### config.mk
export PLATFORM = ihp-sg13g2
export DESIGN_NAME = serial_subtractor
export DESIGN_NICKNAME = d
export VERILOG_FILES = /design/src/rtl/serial_subtractor.sv
export SDC_FILE = /design/constraint.sdc
export NUM_CORES = 1
export LEC_CHECK = 0
export BUFFER_PORTS_ARGS = -buffer_cell sg13g2_buf_2
export CORE_AREA = 20 20 83 86
export CTS_CLUSTER_SIZE = 5
export DETAILED_ROUTE_END_ITERATION = 10
export DIE_AREA = 0 0 103 106
export GPL_TIMING_DRIVEN = 0
export PLACE_DENSITY = 0.75
export SLEW_MARGIN = 40
export SYNTH_ARGS = -nofsm -noshare
export SYNTH_HDL_FRONTEND = slang
export SYNTH_SLANG_ARGS = --single-unit
### constraint.sdc
create_clock -name clk -period 1.3 [get_ports clk]
set_input_delay 0.26 -clock clk [delete_from_list [all_inputs] [get_ports clk]]
set_output_delay 0.26 -clock clk [all_outputs]
set_load 0.1 [all_outputs]
### src/rtl/serial_subtractor.sv
// Bit-serial subtractor: diff = a - b - bin, one bit per clock, LSB first,
// using a single full-subtractor cell with a start/done handshake.
module serial_subtractor #(
  parameter int WIDTH = 4
) (
  input  logic             clk,
  input  logic             rst,
  input  logic             start,
  input  logic [WIDTH-1:0] a,
  input  logic [WIDTH-1:0] b,
  input  logic             bin,
  output logic             busy,
  output logic             done,
  output logic [WIDTH-1:0] diff,
  output logic             bout
);

  localparam int CW = (WIDTH > 1) ? $clog2(WIDTH) : 1;

  typedef enum logic [1:0] {
    IDLE  = 2'd0,
    SHIFT = 2'd1,
    DONE  = 2'd2
  } state_t;

  state_t           state_r;
  state_t           next_state_s;
  logic             load_s;
  logic             shift_s;
  logic             last_s;
  logic [WIDTH-1:0] a_r;
  logic [WIDTH-1:0] b_r;
  logic [WIDTH-1:0] res_r;
  logic             br_r;
  logic [CW-1:0]    count_r;
  logic [WIDTH-1:0] diff_r;
  logic             bout_r;
  logic             busy_r;
  logic             done_r;
  logic             d_s;
  logic             br_next_s;

  // Full-subtractor cell: returns {borrow_out, difference_bit}.
  function automatic logic [1:0] fs_cell(input logic ai, input logic bi, input logic br);
    logic [1:0] r;
    r[0] = ai ^ bi ^ br;
    r[1] = (~ai & bi) | (~(ai ^ bi) & br);
    return r;
  endfunction

  // Current bit of the subtraction from the low bits of the operand shifters.
  always_comb begin
    {br_next_s, d_s} = fs_cell(a_r[0], b_r[0], br_r);
  end

  // Next-state and datapath control decode.
  always_comb begin
    next_state_s = state_r;
    load_s       = 1'b0;
    shift_s      = 1'b0;
    last_s       = 1'b0;
    case (state_r)
      IDLE: begin
        if (start) begin
          load_s       = 1'b1;
          next_state_s = SHIFT;
        end else begin
          next_state_s = IDLE;
        end
      end
      SHIFT: begin
        shift_s = 1'b1;
        if (count_r == CW'(WIDTH - 1)) begin
          last_s       = 1'b1;
          next_state_s = DONE;
        end else begin
          next_state_s = SHIFT;
        end
      end
      DONE: begin
        // Start during DONE chains straight into the next operation.
        if (start) begin
          load_s       = 1'b1;
          next_state_s = SHIFT;
        end else begin
          next_state_s = IDLE;
        end
      end
      default: begin
        next_state_s = IDLE;
      end
    endcase
  end

  // State register.
  always_ff @(posedge clk or posedge rst) begin
    if (rst) begin
      state_r <= IDLE;
    end else begin
      state_r <= next_state_s;
    end
  end

  // Operand capture, bit-serial shifting and result/flag registers.
  always_ff @(posedge clk or posedge rst) begin
    if (rst) begin
      a_r     <= {WIDTH{1'b0}};
      b_r     <= {WIDTH{1'b0}};
      res_r   <= {WIDTH{1'b0}};
      br_r    <= 1'b0;
      count_r <= {CW{1'b0}};
      diff_r  <= {WIDTH{1'b0}};
      bout_r  <= 1'b0;
      busy_r  <= 1'b0;
      done_r  <= 1'b0;
    end else begin
      busy_r <= (next_state_s == SHIFT);
      done_r <= last_s;
      if (load_s) begin
        a_r     <= a;
        b_r     <= b;
        br_r    <= bin;
        res_r   <= {WIDTH{1'b0}};
        count_r <= {CW{1'b0}};
      end else if (shift_s) begin
        a_r     <= {1'b0, a_r[WIDTH-1:1]};
        b_r     <= {1'b0, b_r[WIDTH-1:1]};
        res_r   <= {d_s, res_r[WIDTH-1:1]};
        br_r    <= br_next_s;
        count_r <= count_r + CW'(1);
        if (last_s) begin
          diff_r <= {d_s, res_r[WIDTH-1:1]};
          bout_r <= br_next_s;
        end
      end
    end
  end

  assign busy = busy_r;
  assign done = done_r;
  assign diff = diff_r;
  assign bout = bout_r;

endmodule

# Yosys cells after proc, flatten, opt, wreduce, memory -nomap -nowiden
# Index checks and enable logic that the tools add are counted.
# classes
add_sub_neg	1
mux	18
n_eq_ne	4
bitwise	8
n_reduce_logical	4
# ops
op	n
2-to-1 mux 4 bit	6
2-to-1 mux 1 bit	8
2-to-1 mux 2 bit	3
equality test 2 x 1 -> 1 bit (second input constant)	2
equality test 2 bit (second input constant)	2
case mux 2 bit (2 select lines)	1
NOT 1 bit	3
AND reduction 3 bit	1
adder 2 x 1 -> 2 bit (second input constant)	1
bitwise AND 1 bit	2
logical NOT 2 bit	1
nonzero test 2 bit	1
OR reduction 2 bit	1
XOR 1 bit	2
bitwise OR 1 bit	1
# word_totals
ff_bits	24
elab_cells	45
input_bits	12
output_inout_bits	7

# Depth between registers and ports, before layout
# Gate-level depths: netlist of the first run.
# logic_depth
depth_word	6
ltp_mapped	5
ltp_nobuf	4

# Worst setup path after synthesis of the first run
# OpenSTA, ideal clock, no wires.
# synth_path
kind	register to register
from	register, netlist name busy
to	register diff_r[0], in the netlist diff[0]
arrival_ps	1031
setup_slack_ps	145
t_required_ps	1176
synth_period_minus_slack_ps	1155
n_path_buf	1
setup_time_ps	124
stages_incl_launch_ff	5
cell_sequence	dfrbpq_1 -> nor2b_2 -> nand3_1 -> buf_4 -> mux2_1
# synth_lines
item	line	text
end signal, assigned	112	diff_r <= {WIDTH{1'b0}};
end signal, assigned	132	diff_r <= {d_s, res_r[WIDTH-1:1]};
end, declared	36	logic [WIDTH-1:0] diff_r;

==> results of run 1 <==
registers in the layout (all words and copies together), names as in the netlist:
name	count
bout	1
diff	4
b_r	4
a_r	4
count_r	2
res_r	3
busy	1
br_r	1
done	1
cell usage in the layout, fill, tap and decap left out, types with 2 or more instances in the layout:
master / netlist / routed
sg13g2_dfrbpq_1: 21 / 21
sg13g2_mux2_1: 4 / 4
sg13g2_o21ai_1: 3 / 3
sg13g2_nor2_1: 2 / 2
sg13g2_buf_1: 2 / 8
sg13g2_nor2b_1: 2 / 2
sg13g2_xnor2_1: 3 / 3
sg13g2_inv_1: 8 / 11
sg13g2_nand2_1: 15 / 15
sg13g2_a22oi_1: 12 / 12
sg13g2_buf_2: 1 / 24
critical path, cell delays in order, from the launching register on:
cell	delay [ns]
sg13g2_dfrbpq_1	0.21
sg13g2_nor2b_2	0.17
sg13g2_nor2_1	0.09
sg13g2_buf_2	0.10
sg13g2_buf_1	0.14
sg13g2_a22oi_1	0.11
sg13g2_inv_1	0.04
power breakdown:
| part | switching, mW | internal [mW] |
|---|---|---|
| sequential | 0.111 | 1.27 |
| clock | 0.136 | 0.0837 |
| combinational | 0.597 | 0.297 |
area by class of cell:
type | count | share of cell area [%]
clock inverter | 3 | 0.878
inverter | 8 | 2.34
buffer | 4 | 2.05
clock buffer | 5 | 2.44
sequential | 21 | 55.3
multi-input combinational | 47 | 25.9
timing repair buffer | 24 | 11.1
how the worst max path moves through the flow:
stage                           endpoint  slack [ns]            from
global route        res_r[2]$_DFFE_PP0P_        0.22  busy$_DFF_PP0_
floorplan            diff[0]$_DFFE_PP0P_        0.14  busy$_DFF_PP0_
detailed placement  res_r[2]$_DFFE_PP0P_        0.19           start
finish              res_r[2]$_DFFE_PP0P_        0.32  busy$_DFF_PP0_
global placement          done$_DFF_PP0_        0.29             rst
CTS                 res_r[2]$_DFFE_PP0P_        0.32  busy$_DFF_PP0_
metrics by stage:
step,std cells,setup slack [ns],hold WS [ns],instance area (µm²)
6_report,112,0.324,0.246,1860
5_1_grt,112,0.221,0.223,1860
4_1_cts,112,0.319,0.237,1860
3_5_place_dp,104,0.189,0.276,1800
3_3_place_gp,98,0.285,0.272,1750
2_1_floorplan,80,0.145,0.266,1590
layer usage:
metal	vias up	wire (µm)	GRT usage [%]
Metal5	-	0	0
Metal4	0	32	0
Metal3	11	1270	6.39
Metal2	288	1240	8.41
Metal1	350	-	-
logic make-up after synthesis:
kind of cell	Yosys count	synth area share [%]
AOI/OAI and AO/OA	17	11.3
DFF	21	64.7
muxes	4	4.56
buffers and inverters	12	5.13
and+or+nand+nor	23	11.6
xor gates and xnor gates	3	2.74
==> results.txt, run 1 <==
Clock insertion delay at the later pin of the skew report - 0.20 ns
Final sum of negative setup slack - 0 ns
Hold-fix buffers at CTS - 0
DIE HEIGHT - 106 µm
Clock H-tree levels - 2
Drt drc - 0
Commonest register cell after synthesis - sg13g2_dfrbpq_1
Worst hold path cell count - 3
PortBufs - 18
Startpoint types - flip-flop
Ports - 19
Max-fanout violation count - 0
Initial antenna violation count - 0
Total power divided by cell area - 1340 nW/µm²
Cell at the root of the clock tree - sg13g2_buf_2
Synth-to-layout area growth - 16.9%
Maximum fanout encountered on the critical timing path - 8
Terminating pin of the worst hold path - a_r[3]$_DFFE_PP0P_
Routability Congestion - 0.528
Number of antenna cells inserted - 0
Unrepaired setup endpoints after global routing - false
Peak supply drop - 10.8 mV
Clock transition at the registers of the reported paths - 0.06 ns
Required time of the worst setup path - 1.39 ns
Number of global-route vias before repair - 681
ANT nets after route - 0
GRT Residual Overflow - 0
Post-route fraction of the period consumed by the critical path - 75.0%
Time the final worst path needs with I/O delays and setup - 0.976 ns
Worst-Margin Slew - 0.226 ns
Detailed Place HPWL - 1950 µm
Total of cells resized after clock tree synthesis - 0
Pin count of the biggest net entering global routing - 9
CTS max path bufs - 2
WP data arrival - 1.06 ns
Die area - 10900 µm²
Setup slack, reg-to-reg - 0.32 ns
Yosys top cell by area - sg13g2_dfrbpq_1
Maximum frequency from static timing analysis - 1030 MHz
Summed instance area of the synthesized netlist - 1590 µm²
Share of synthesized area occupied by flip-flops and latches - 64.7%
Total via count in the routed design - 649
Relative slew slack - 91.0%
Fraction of layout cells with a size suffix above 1 - 23.2%
Drt initial violations - 29
Total area of sequential cells - 1030 µm²
Post-layout util - 49.3%
Filler Cells Inserted - 225
Commonest cells post-synth - 21 x sg13g2_dfrbpq_1, 15 x sg13g2_nand2_1, 12 x sg13g2_a22oi_1, 8 x sg13g2_inv_1, 4 x sg13g2_mux2_1
Number of endpoints failing setup at the final stage - 0
Area share of the largest cell type after synthesis - 64.7%
Worst r2r src - busy$_DFF_PP0_
FP Rows - 16
Total of warnings raised by yosys - 1
Synth Net Count - 92
Unique masters post-synth - 18
Count of max-cap constraint violations - 0
Core Area - 3770 µm²
Number of tap cells added at floorplan - 0
Crit end category - flip-flop
Cells taking the most area after synthesis - sg13g2_dfrbpq_1 65%, sg13g2_a22oi_1 8.2%, sg13g2_nand2_1 6.8%
Startpoint of the worst hold path - a[3]
Postcts setup bufs - 0
Starting utilization of the core area - 42.2%
Final hold violation count - 0
GR Util All Layers - 3.63%
Post-layout total power - 2.50 mW
Most frequent cell after synthesis - sg13g2_dfrbpq_1
Status - complete, no violations
Number of cells on the worst reg-to-reg path - 6
Area used by multi-input combinational logic - 481 µm²
Synthesis-stage register bit count - 21
Mean instance size in the synthesized netlist - 19.9 µm²
Detailed-router iteration count before antenna repair - 4
Net total in the final layout - 123
Static Leakage - 127 nW
Die X - 103 µm
Endpoint of the worst-slack reg-to-reg timing path - res_r[2]$_DFFE_PP0P_
Max Transition Viols Final - 0
Number of CTS-inserted buffers - 5
Routed WL per cell - 22.7 µm
First-pass GRT wire length - 4100 µm
TritonCTS sink count - 21
Drt via density - 5.79
Number of instances in the synthesized netlist - 80
Setup CP Type - reg2reg
Fin Clk Skew - 0.00275 ns
Final routed wirelength across all metal layers - 2540 µm
Clock tree from TritonCTS - built
Worst min-delay path class - in2reg
No activity file was read; power rests on OpenSTA's default activity.
==> run 2, diff against run 1 <==
- clock period: 1.3 -> 0.9 ns (I/O delays scaled with it)
==> run 2 against run 1 <==
Effect of this change: largest cell class unchanged; critical path type unchanged; combinational power up 57%; via count down 3.4%; clock skew up 0.0020 ns.
==> results.txt, run 2 (synthesized netlist as in run 1, its figures left out) <==
Worst min-delay path class - in2reg
Synth-to-layout area growth - 21.0%
Total via count in the routed design - 627
Cell internal pwr - 2.48 mW
Relative slew slack - 91.3%
Required time of the worst setup path - 0.98 ns
Leading cell type in the layout, fill and taps excluded - sg13g2_buf_2
DIE HEIGHT - 106 µm
Routability Congestion - 0.528
Starting utilization of the core area - 42.2%
Clock tree from TritonCTS - built
Crit end category - flip-flop
Detailed Place HPWL - 1920 µm
Status - complete, no violations
PortBufs - 18
Clock transition at the registers of the reported paths - 0.07 ns
GRT Residual Overflow - 0
Post-layout util - 51.0%
Startpoint types - flip-flop
Detailed-router iteration count before antenna repair - 3
Net total in the final layout - 128
Number of global-route vias before repair - 662
Final sum of negative setup slack - 0 ns
GR Util All Layers - 3.56%
Max-fanout violation count - 0
Drt drc - 0
Cell count after placement - 104
Hold slack - 0.168 ns
Number of antenna cells inserted - 0
CTS max path bufs - 2
Initial antenna violation count - 0
Fraction of layout cells with a size suffix above 1 - 29.1%
Worst setup timing slack at the placement stage - -0.0930 ns
Net switching fraction of the power - 33.5%
Max Transition Viols Final - 0
Sequential share of power - 53.8%
Number of endpoints failing setup at the final stage - 0
Count of max-cap constraint violations - 0
Drt via density - 5.36
Post-route fraction of the period consumed by the critical path - 98.8%
Fin worst setup slack - 0.0112 ns
Core Area - 3770 µm²
Total Metal3 wirelength after detailed routing - 1230 µm
Share of power burned in the clock network - 8.6%
Die X - 103 µm
Drt initial violations - 74
Post-layout total power - 3.72 mW
Hold-fix buffers at CTS - 0
Power spent charging and discharging nets - 1.24 mW
Clock H-tree levels - 2
Time the final worst path needs with I/O delays and setup - 0.889 ns
Setup CP Type - reg2reg
Peak supply drop - 15.9 mV
Clock insertion delay at the later pin of the skew report - 0.20 ns
Detailed-routing wirelength on Metal2 - 1300 µm
Static Leakage - 126 nW
Die area - 10900 µm²
Number of tap cells added at floorplan - 0
Final hold violation count - 0
First-pass GRT wire length - 4020 µm
WP data arrival - 0.97 ns
Maximum frequency from static timing analysis - 1130 MHz
Part of the total power dissipated in combinational logic - 37.6%
Routed WL per cell - 21.7 µm
Metal4 wire length - 15 µm
TritonCTS sink count - 21
Unrepaired setup endpoints after global routing - true
Ports - 19
Total power divided by cell area - 1930 nW/µm²
Pin count of the biggest net entering global routing - 9
Finished Cell Area - 1930 µm²
Number of CTS-inserted buffers - 5
Maximum fanout encountered on the critical timing path - 7
FP Rows - 16
Fin Clk Skew - 0.00479 ns
Non-filler instance count after layout - 117
ANT nets after route - 0
Worst-Margin Slew - 0.219 ns
Placed cell areas - 1800 µm²
Most frequent cells in the layout - 26 x sg13g2_buf_2, 19 x sg13g2_dfrbpq_1, 15 x sg13g2_nand2_1
Final routed wirelength across all metal layers - 2540 µm
Cell at the root of the clock tree - sg13g2_buf_2
## run 2: cell types whose count changed in the layout (fill, tap and decap cells not counted), sizes merged
cell	previous run	this run
buf	33	38
## run 2: repair_timing
item,CTS,global route
pin swaps,0,1
setup buffers,1,4
endpoints found under the setup margin,11,11
gates resized for setup,3,5
## run 2: path summary, 6_finish.rpt
path | from | endpoint | slack (ns) | cells after the start
setup / recovery | busy$_DFF_PP0_ | diff[1]$_DFFE_PP0P_ | 0.01 | 5
hold / removal | b[3] | b_r[3]$_DFFE_PP0P_ | 0.17 | 3
setup reg to reg | busy$_DFF_PP0_ | diff[1]$_DFFE_PP0P_ | 0.01 | 5
hold reg to reg | b_r[2]$_DFFE_PP0P_ | b_r[2]$_DFFE_PP0P_ | 0.29 | 2
max in group asynchronous | rst | b_r[0]$_DFFE_PP0P_ | 0.24 | 4
min in group asynchronous | rst | b_r[3]$_DFFE_PP0P_ | 0.37 | 3
## run 2: cell type report
type,count,area (µm²)
buffer,4,39.9
clock buffer,5,45.4
clock inverter,3,16.3
fill,216,1850
inverter,8,43.5
multi-input combinational,47,488
sequential,21,1030
timing repair buffer,29,259
## run 2: power groups by stage
stage	registers (mW)	logic [mW]	clock network [mW]
2_1_floorplan	2.44	0.581	0
3_3_place_gp	2.02	1.24	0
3_5_place_dp	2.03	1.29	0
4_1_cts	2.00	1.32	0.332
5_1_grt	2.04	1.52	0.369
6_report	2.00	1.40	0.321
## run 2: routing by layer
| layer | track usage [%] | share of wire [%] |
|---|---|---|
| Metal5 | 0 | 0 |
| Metal4 | 0 | 0.59 |
| Metal3 | 6.39 | 48 |
| Metal2 | 8.09 | 51 |
## run 2: worst max-delay path: stages (launching register included)
cell and delay [ns]:
sg13g2_dfrbpq_2 0.21, sg13g2_nor2b_2 0.16, sg13g2_buf_1 0.10, sg13g2_nand3_1 0.07
sg13g2_buf_4 0.11, sg13g2_mux2_1 0.13
==> run 3, diff against run 2 <==
- clock period: 0.9 -> 1.14 ns (I/O delays scaled with it)
==> run 3 against run 2 <==
Effect of this change: clock skew shrank 0.0025 ns; maximum frequency shrank 10%; critical endpoint is now res_r[2]$_DFFE_PP0P_; sequential share of layout area grew 1.7 points; via count grew 5.3%; largest power group unchanged; power shrank 23%; core utilization shrank 1.7 points; die area is the same; critical path type unchanged; combinational power shrank 26%; setup slack gained 0.14 ns; final area shrank 3.3%; clock power shrank 21%.
==> results.txt, run 3 (synthesized netlist as in run 1, its figures left out) <==
Area used by multi-input combinational logic - 481 µm²
Max Transition Viols Final - 0
Detailed-router iteration count before antenna repair - 4
Most frequent cells in the layout - 24 x sg13g2_buf_2, 20 x sg13g2_dfrbpq_1, 15 x sg13g2_nand2_1
Startpoint types - flip-flop
First-pass GRT wire length - 4420 µm
Number of antenna cells inserted - 0
Clock H-tree levels - 2
Endpoint of the worst-slack reg-to-reg timing path - res_r[2]$_DFFE_PP0P_
Ports - 19
WP data arrival - 1.08 ns
Part of the total power dissipated in combinational logic - 35.9%
Maximum frequency from static timing analysis - 1010 MHz
Count of max-cap constraint violations - 0
Setup slack, reg-to-reg - 0.15 ns
Finished Cell Area - 1860 µm²
Crit end category - flip-flop
Starting utilization of the core area - 42.2%
GRT Residual Overflow - 0
Sequential share of power - 55.3%
Routability Congestion - 0.527
Final routed wirelength across all metal layers - 2730 µm
Net switching fraction of the power - 34.1%
Final sum of negative setup slack - 0 ns
Power spent charging and discharging nets - 0.976 mW
ANT nets after route - 0
Clock tree from TritonCTS - built
Total Metal3 wirelength after detailed routing - 1230 µm
Drt initial violations - 54
Peak supply drop - 8.95 mV
Die area - 10900 µm²
Worst-Margin Slew - 0.233 ns
TritonCTS sink count - 21
Relative slew slack - 90.7%
Core Area - 3770 µm²
Drt drc - 0
Pin count of the biggest net entering global routing - 9
CTS max path bufs - 2
Number of global-route vias before repair - 709
Share of power burned in the clock network - 8.9%
Clock insertion delay at the later pin of the skew report - 0.20 ns
Total area of sequential cells - 1030 µm²
DIE HEIGHT - 106 µm
Detailed-routing wirelength on Metal2 - 1470 µm
Postcts setup bufs - 0
Static Leakage - 127 nW
Number of tap cells added at floorplan - 0
Worst r2r src - busy$_DFF_PP0_
Final hold violation count - 0
Unrepaired setup endpoints after global routing - false
GR Util All Layers - 4.00%
Initial antenna violation count - 0
Required time of the worst setup path - 1.23 ns
Startpoint of the worst hold path - a[3]
Total power divided by cell area - 1540 nW/µm²
PortBufs - 18
Hold-fix buffers at CTS - 0
Number of endpoints failing setup at the final stage - 0
Status - complete, no violations
Time the final worst path needs with I/O delays and setup - 0.988 ns
Detailed Place HPWL - 2100 µm
Clock transition at the registers of the reported paths - 0.06 ns
Worst min-delay path class - in2reg
Synth-to-layout area growth - 17.0%
Post-route fraction of the period consumed by the critical path - 86.7%
Die X - 103 µm
Filler Cells Inserted - 227
Total via count in the routed design - 660
Total of cells resized after clock tree synthesis - 0
Number of CTS-inserted buffers - 5
Routed WL per cell - 24.4 µm
Metal4 wire length - 28 µm
Drt via density - 5.89
Worst setup timing slack at the placement stage - 0.0786 ns
Setup CP Type - reg2reg
Fin worst setup slack - 0.152 ns
Fin Clk Skew - 0.00226 ns
Post-layout total power - 2.86 mW
Number of cells on the worst reg-to-reg path - 6
Leading cell type in the layout, fill and taps excluded - sg13g2_buf_2
Terminating pin of the worst hold path - a_r[3]$_DFFE_PP0P_
Worst hold path cell count - 3
Net total in the final layout - 123
Max-fanout violation count - 0
Cell at the root of the clock tree - sg13g2_buf_2
Cell internal pwr - 1.89 mW
Fraction of layout cells with a size suffix above 1 - 24.1%
Maximum fanout encountered on the critical timing path - 8
Placed cell areas - 1800 µm²
FP Rows - 16
## run 3: critical path, stage by stage, from the launching register on
cell and delay (ns):
sg13g2_dfrbpq_2 0.20, sg13g2_nor2b_2 0.17, sg13g2_nor2_1 0.10, sg13g2_buf_2 0.10
sg13g2_buf_1 0.15, sg13g2_a22oi_1 0.12, sg13g2_inv_1 0.05
## run 3: worst max path at each step
stage	startpoint	endpoint	depth (start not counted)	slack, ns
after floorplan	done$_DFF_PP0_	res_r[1]$_DFFE_PP0P_	5	0.1
after global placement	rst	done$_DFF_PP0_	2	0.16
after detailed placement	start	res_r[2]$_DFFE_PP0P_	7	0.08
after CTS	busy$_DFF_PP0_	b_r[0]$_DFFE_PP0P_	6	0.16
after global routing	busy$_DFF_PP0_	b_r[0]$_DFFE_PP0P_	6	0.05
final	busy$_DFF_PP0_	res_r[2]$_DFFE_PP0P_	6	0.15
## run 3: layout make-up
type,count,area share [%]
timing repair buffer,24,11.1
clock inverter,3,0.877
inverter,8,2.34
multi-input combinational,47,25.8
sequential,21,55.4
buffer,4,2.05
clock buffer,5,2.44
## run 3: power groups by stage
stage / combinational [mW] / clock (mW) / sequential, mW
floorplan: 0.459 / 0 / 1.92
global placement: 0.976 / 0 / 1.59
detailed placement: 1.04 / 0 / 1.60
CTS: 1.04 / 0.266 / 1.59
global route: 1.12 / 0.299 / 1.61
finish: 1.03 / 0.254 / 1.58
## run 3: metrics by stage
stage / hold slack, ns / cells / utilization (%)
2_1_floorplan: 0.266 / 80 / -
3_3_place_gp: 0.272 / 98 / 46.5
3_5_place_dp: 0.279 / 104 / 47.7
4_1_cts: 0.207 / 112 / 49.3
5_1_grt: 0.187 / 112 / 49.3
6_report: 0.214 / 112 / 49.3
## run 3: routing by layer
metal	share of wire, %	up-vias	global-route usage, %
Metal1	-	347	-
Metal2	54	300	9.98
Metal3	45	13	6.52
Metal4	1.0	0	0
Metal5	0	-	0
